**src/rtl/bin_to_bcd.sv**
```systemverilog
// bin_to_bcd: sequential double-dabble converter, binary product -> 4-digit packed BCD.
// Latency: BIN_WIDTH+1 clocks from the accepting start edge to the result-visible edge.
// Backpressure: start is accepted only while ready=1; start while busy is dropped, not queued.
//
// Ports:
//   clk, reset            - single clock, synchronous active-high reset
//   bin_in, start         - value to convert, sampled on the edge that accepts start
//   ready, done           - idle indicator, one-cycle pulse when a new result is written
//   BCD_code, valid_BCD   - held result ([15:12] thousands .. [3:0] units), sticky valid level
//   overflow              - last converted value exceeded 9999
// Build option: define BCD_SATURATE_EN to force BCD_code to 16'h9999 on overflow;
// otherwise the low four decimal digits (value mod 10000) are written.
module bin_to_bcd #(
  parameter int BIN_WIDTH = 14
) (
  input  logic                 clk,
  input  logic                 reset,
  input  logic [BIN_WIDTH-1:0] bin_in,
  input  logic                 start,
  output logic                 ready,
  output logic                 done,
  output logic [15:0]          BCD_code,
  output logic                 valid_BCD,
  output logic                 overflow
);

  typedef enum logic [1:0] {IDLE, SHIFT, UPDATE} state_t;

  localparam logic [3:0] LAST_BIT = 4'(BIN_WIDTH - 1);

  state_t               state;
  logic [19:0]          scratch;       // ten-thousands .. units nibbles
  logic [19:0]          corrected;
  logic [19:0]          scratch_next;
  logic [BIN_WIDTH-1:0] bin_sr;
  logic [3:0]           bit_cnt;
  logic [15:0]          result_code;
  logic                 result_ovf;

  // One double-dabble iteration: add-3 to every nibble >= 5 in parallel, then
  // shift left pulling in the next binary bit. The shift is written on the
  // whole corrected word; the ten-thousands nibble never exceeds 1 so nothing
  // meaningful falls off the top.
  always_comb begin
    corrected = scratch;
    for (int i = 0; i < 5; i++) begin
      if (scratch[4*i +: 4] >= 4'd5) begin
        corrected[4*i +: 4] = scratch[4*i +: 4] + 4'd3;
      end
    end
    scratch_next = (corrected << 1) | {19'd0, bin_sr[BIN_WIDTH-1]};
  end

  assign result_ovf = (scratch[19:16] != 4'd0);

`ifdef BCD_SATURATE_EN
  assign result_code = result_ovf ? 16'h9999 : scratch[15:0];
`else
  assign result_code = scratch[15:0];
`endif

  always_ff @(posedge clk) begin
    if (reset) begin
      state     <= IDLE;
      scratch   <= '0;
      bin_sr    <= '0;
      bit_cnt   <= '0;
      ready     <= 1'b1;
      done      <= 1'b0;
      BCD_code  <= 16'h0000;
      valid_BCD <= 1'b0;
      overflow  <= 1'b0;
    end else begin
      done <= 1'b0;
      case (state)
        IDLE: begin
          if (start) begin
            bin_sr  <= bin_in;
            scratch <= '0;
            bit_cnt <= '0;
            ready   <= 1'b0;
            state   <= SHIFT;
          end
        end
        SHIFT: begin
          scratch <= scratch_next;
          bin_sr  <= bin_sr << 1;
          bit_cnt <= bit_cnt + 4'd1;
          if (bit_cnt == LAST_BIT) begin
            state <= UPDATE;
          end
        end
        UPDATE: begin
          // Outputs only move here, so the display never sees a partial value.
          BCD_code  <= result_code;
          overflow  <= result_ovf;
          valid_BCD <= 1'b1;
          done      <= 1'b1;
          ready     <= 1'b1;
          state     <= IDLE;
        end
        default: begin
          ready <= 1'b1;
          state <= IDLE;
        end
      endcase
    end
  end

endmodule

```
**config.mk**
```make
export PLATFORM = ihp-sg13g2
export DESIGN_NAME = bin_to_bcd
export DESIGN_NICKNAME = d
export VERILOG_FILES = /design/src/rtl/bin_to_bcd.sv
export SDC_FILE = /design/constraint.sdc
export NUM_CORES = 1
export LEC_CHECK = 0
export ABC_AREA = 0
export BUFFER_PORTS_ARGS = -buffer_cell sg13g2_buf_2
export CORE_ASPECT_RATIO = 0.6
export CORE_MARGIN = 20
export CORE_UTILIZATION = 30
export CTS_BUF_LIST = sg13g2_buf_16
export DETAILED_ROUTE_END_ITERATION = 16
export PLACE_DENSITY_LB_ADDON = 0.25
export SLEW_MARGIN = 30
export SYNTH_ARGS = -nofsm -noshare
export SYNTH_HDL_FRONTEND = slang
export SYNTH_SLANG_ARGS = --single-unit
```
**constraint.sdc**
```tcl
create_clock -name clk -period 2.6 [get_ports clk]
set_input_delay 0.52 -clock clk [delete_from_list [all_inputs] [get_ports clk]]
set_output_delay 0.52 -clock clk [all_outputs]
set_load 0.05 [all_outputs]
```
==> impl_metrics.py <==
metrics = {
    "cells_and_area": {
        "final_common_cell": "nand2_1",
        "syn_to_final_growth_pct": 27.4,
        "layout-drive-gt1-share_pct": 13.7,
        "layout_common_cells": "nand2_1, dfrbpq_1, tiehi, a21oi_1, buf_2",
        "fin_area_um2": 6740,
        "stdcell_count": 438,
        "layout.nets": 453,
        "regArea_um2": 2940,
        "diodes": 0,
        "multiInputGateArea_um2": 2050,
        "fillerInstances": 1064,
    },
    "global_routing": {
        "grtUsageTotal_pct": 4.29,
        "grt-ovfl-total": 0,
        "antenna_found_initial": 0,
        "grt_max_degree": 17,
        "grt_pass1_wl_um": 14700,
        "grt_pass1_vias": 2442,
    },
    "clock_network": {
        "clock_latency_ns": 0.21,
        "cts_setup_buffers": 0,
        "cts_made_buffers": 17,
        "postCtsHoldBufs": 0,
        "cts_resized": 0,
        "cts_tree": "done",
        "clk_pin_slew_ns": 0.02,
        "cts-root-buf": "buf_16",
        "htree_levels": 4,
        "cts.sinks": 60,
        "cts_max_path_buffers": 2,
    },
    "flow_run": {
        "maxCapViolCount": 0,
    },
    "sta": {
        "hold_viol": 0,
        "slew_headroom_pct": 90.2,
        "clock-skew-final_ns": 0.00417,
        "fin_ws_ns": 1.33,
        "slew_violations": 0,
        "grt_setup_unrepaired": "no",
        "drv_fanout": 1,
        "setup_viol": 0,
        "period_share_pct": 48.7,
        "final.setup.tns_ns": 0,
        "tightest_slew_ns": 0.246,
        "timing.fmax_ghz": 0.790,
        "min_period_ns": 1.27,
    },
    "yosys": {
        "syn_avg_cell_area_um2": 16.6,
        "syn_area_um2": 5290,
        "synth-seq-cells": 60,
        "synth_top_area_share_pct": 55.5,
        "ys.flop_type": "dfrbpq_1",
        "ys_top_cells_by_area": "dfrbpq_1, a21oi_1, nand2_1",
        "synth.distinct_cells": 31,
        "synth_warnings": 1,
        "synth-seq-area-share_pct": 55.5,
        "synthCells": 319,
        "yosysTopAreaCell": "dfrbpq_1",
    },
    "route": {
        "wl_um": 9260,
        "route.metal4.wl_um": 73,
        "via_per_inst": 5.38,
        "drc": 0,
        "final_antenna_net_count": 0,
        "route.metal3.wl_um": 4400,
        "metal2_length_um": 4790,
        "vias": 2357,
        "drt_pre_antenna_iters": 6,
        "initialDrtViolationCount": 65,
        "wl_per_cell_um": 21.1,
    },
    "floorplanning": {
        "io_pins": 37,
        "die_x_um": 211,
        "dieHeight_um": 143,
        "num_tap_cells": 0,
        "die_area_um2": 30200,
        "start_util_pct": 31.5,
        "core_region_area_um2": 16800,
        "num_rows": 26,
    },
    "worst_setup_path": {
        "crit_required_ns": 2.68,
        "rr_endpoint": "BCD_code[3]$_SDFFE_PP0P_",
        "r2r_start": "state[1]$_SDFFE_PP0P_",
        "worst_setup_path_start_kind": "register",
        "rr_worst_depth": 5,
        "arrival_ns": 1.34,
        "end_kind": "register",
        "worst-path-max-fanout": 8,
        "r2r_slack_ns": 1.33,
        "critPathKind": "reg -> reg",
    },
    "status": {
        "violations": "fanout limit",
        "outcome": "finished with violations",
    },
    "min_path": {
        "worst_hold_startpoint": "BCD_code[5]$_SDFFE_PP0P_",
        "whs_path_depth": 2,
        "min_to": "BCD_code[5]$_SDFFE_PP0P_",
        "hp-class": "reg -> reg",
    },
    "place": {
        "numPlacedInstances": 417,
        "gp_congestion": 0.453,
        "dp_slack_ns": 1.15,
        "dpl_cell_area_um2": 5950,
        "hpwl_um": 6990,
        "io_buffers": 36,
    },
    "power": {
        "p_leak_nw": 662,
        "ir_worst_vdd_mv": 10.5,
        "power_density_nw_per_um2": 393,
    },
}
-- final cells by class --
cell class                 count  share of cell area [%]
sequential                    60                    43.6
timing repair buffer          57                    7.10
multi-input combinational    231                    30.4
clock buffer                  17                    11.4
clock inverter                 4                   0.323
tie                           60                    6.46
inverter                       9                   0.727
-- worst max path at each step --
stage / start / to / slack (ns) / cells past startpoint
global placement: start / bin_sr[4]$_SDFFE_PP0P_ / 1.17 / 7
finish: state[1]$_SDFFE_PP0P_ / BCD_code[3]$_SDFFE_PP0P_ / 1.33 / 5
CTS: state[1]$_SDFFE_PP0P_ / BCD_code[3]$_SDFFE_PP0P_ / 1.31 / 5
global route: state[1]$_SDFFE_PP0P_ / BCD_code[3]$_SDFFE_PP0P_ / 1.20 / 5
floorplan: start / scratch[10]$_SDFFE_PP0P_ / 1.49 / 5
detailed placement: start / bin_sr[8]$_SDFFE_PP0P_ / 1.15 / 7
-- routing by layer --
metal	up-vias	track usage [%]	part of all wire, %
Metal1	1318	-	-
Metal2	1018	9.92	52
Metal3	21	7.55	47
Metal4	0	0	0.79
Metal5	-	0	0
-- kinds of logic after synthesis --
family                 after synthesis  synth area share, %
buffers and inverters               27                 5.66
other                                1                0.137
AO/OA/AOI/OAI                      104                 18.5
AND/OR/NAND/NOR                    122                 18.7
flip-flops                          60                 55.5
multiplexers                         1                0.343
XOR/XNOR                             4                 1.10
-- worst max-delay path, stage by stage (launching register included) --
cell and delay [ns]:
dfrbpq_1 0.26, nor2b_1 0.28, buf_1 0.22, buf_1 0.20
nand2_1 0.09, a21oi_1 0.08
-- flip-flops by register name, indices dropped and copies added (netlist names), 2 cells and up --
signal,cells
bit_cnt,4
bin_sr,14
state,2
scratch,20
BCD_code,16
-- synth_stat cells, types with 3 or more instances --
library cell and instances:
buf_2 7, dfrbpq_1 60, nand2_1 63, buf_1 3
nor2b_1 3, or2_1 5, nand3_1 8, a22oi_1 11
a21oi_1 56, inv_1 9, nor2_1 23, buf_4 5
o21ai_1 34, nor4_1 5, xnor2_1 4
-- per-stage QoR --
step / util, % / total power, W / hold WS (ns)
after global placement: 35.4 / 0.00137 / 0.283
after detailed placement: 35.4 / 0.00137 / 0.291
final: 40.1 / 0.00265 / 0.294
after global routing: 40.1 / 0.00272 / 0.310
after CTS: 40.1 / 0.00268 / 0.297
after floorplan: - / 0.00136 / 0.280
-- report_power, final --
part | switching [W] | internal, W
logic | 0.0000548 | 0.0000251
clock network | 0.000341 | 0.000945
registers | 0.00000855 | 0.00128
total | 0.000404 | 0.00225
(Power assumes the default switching activity.)
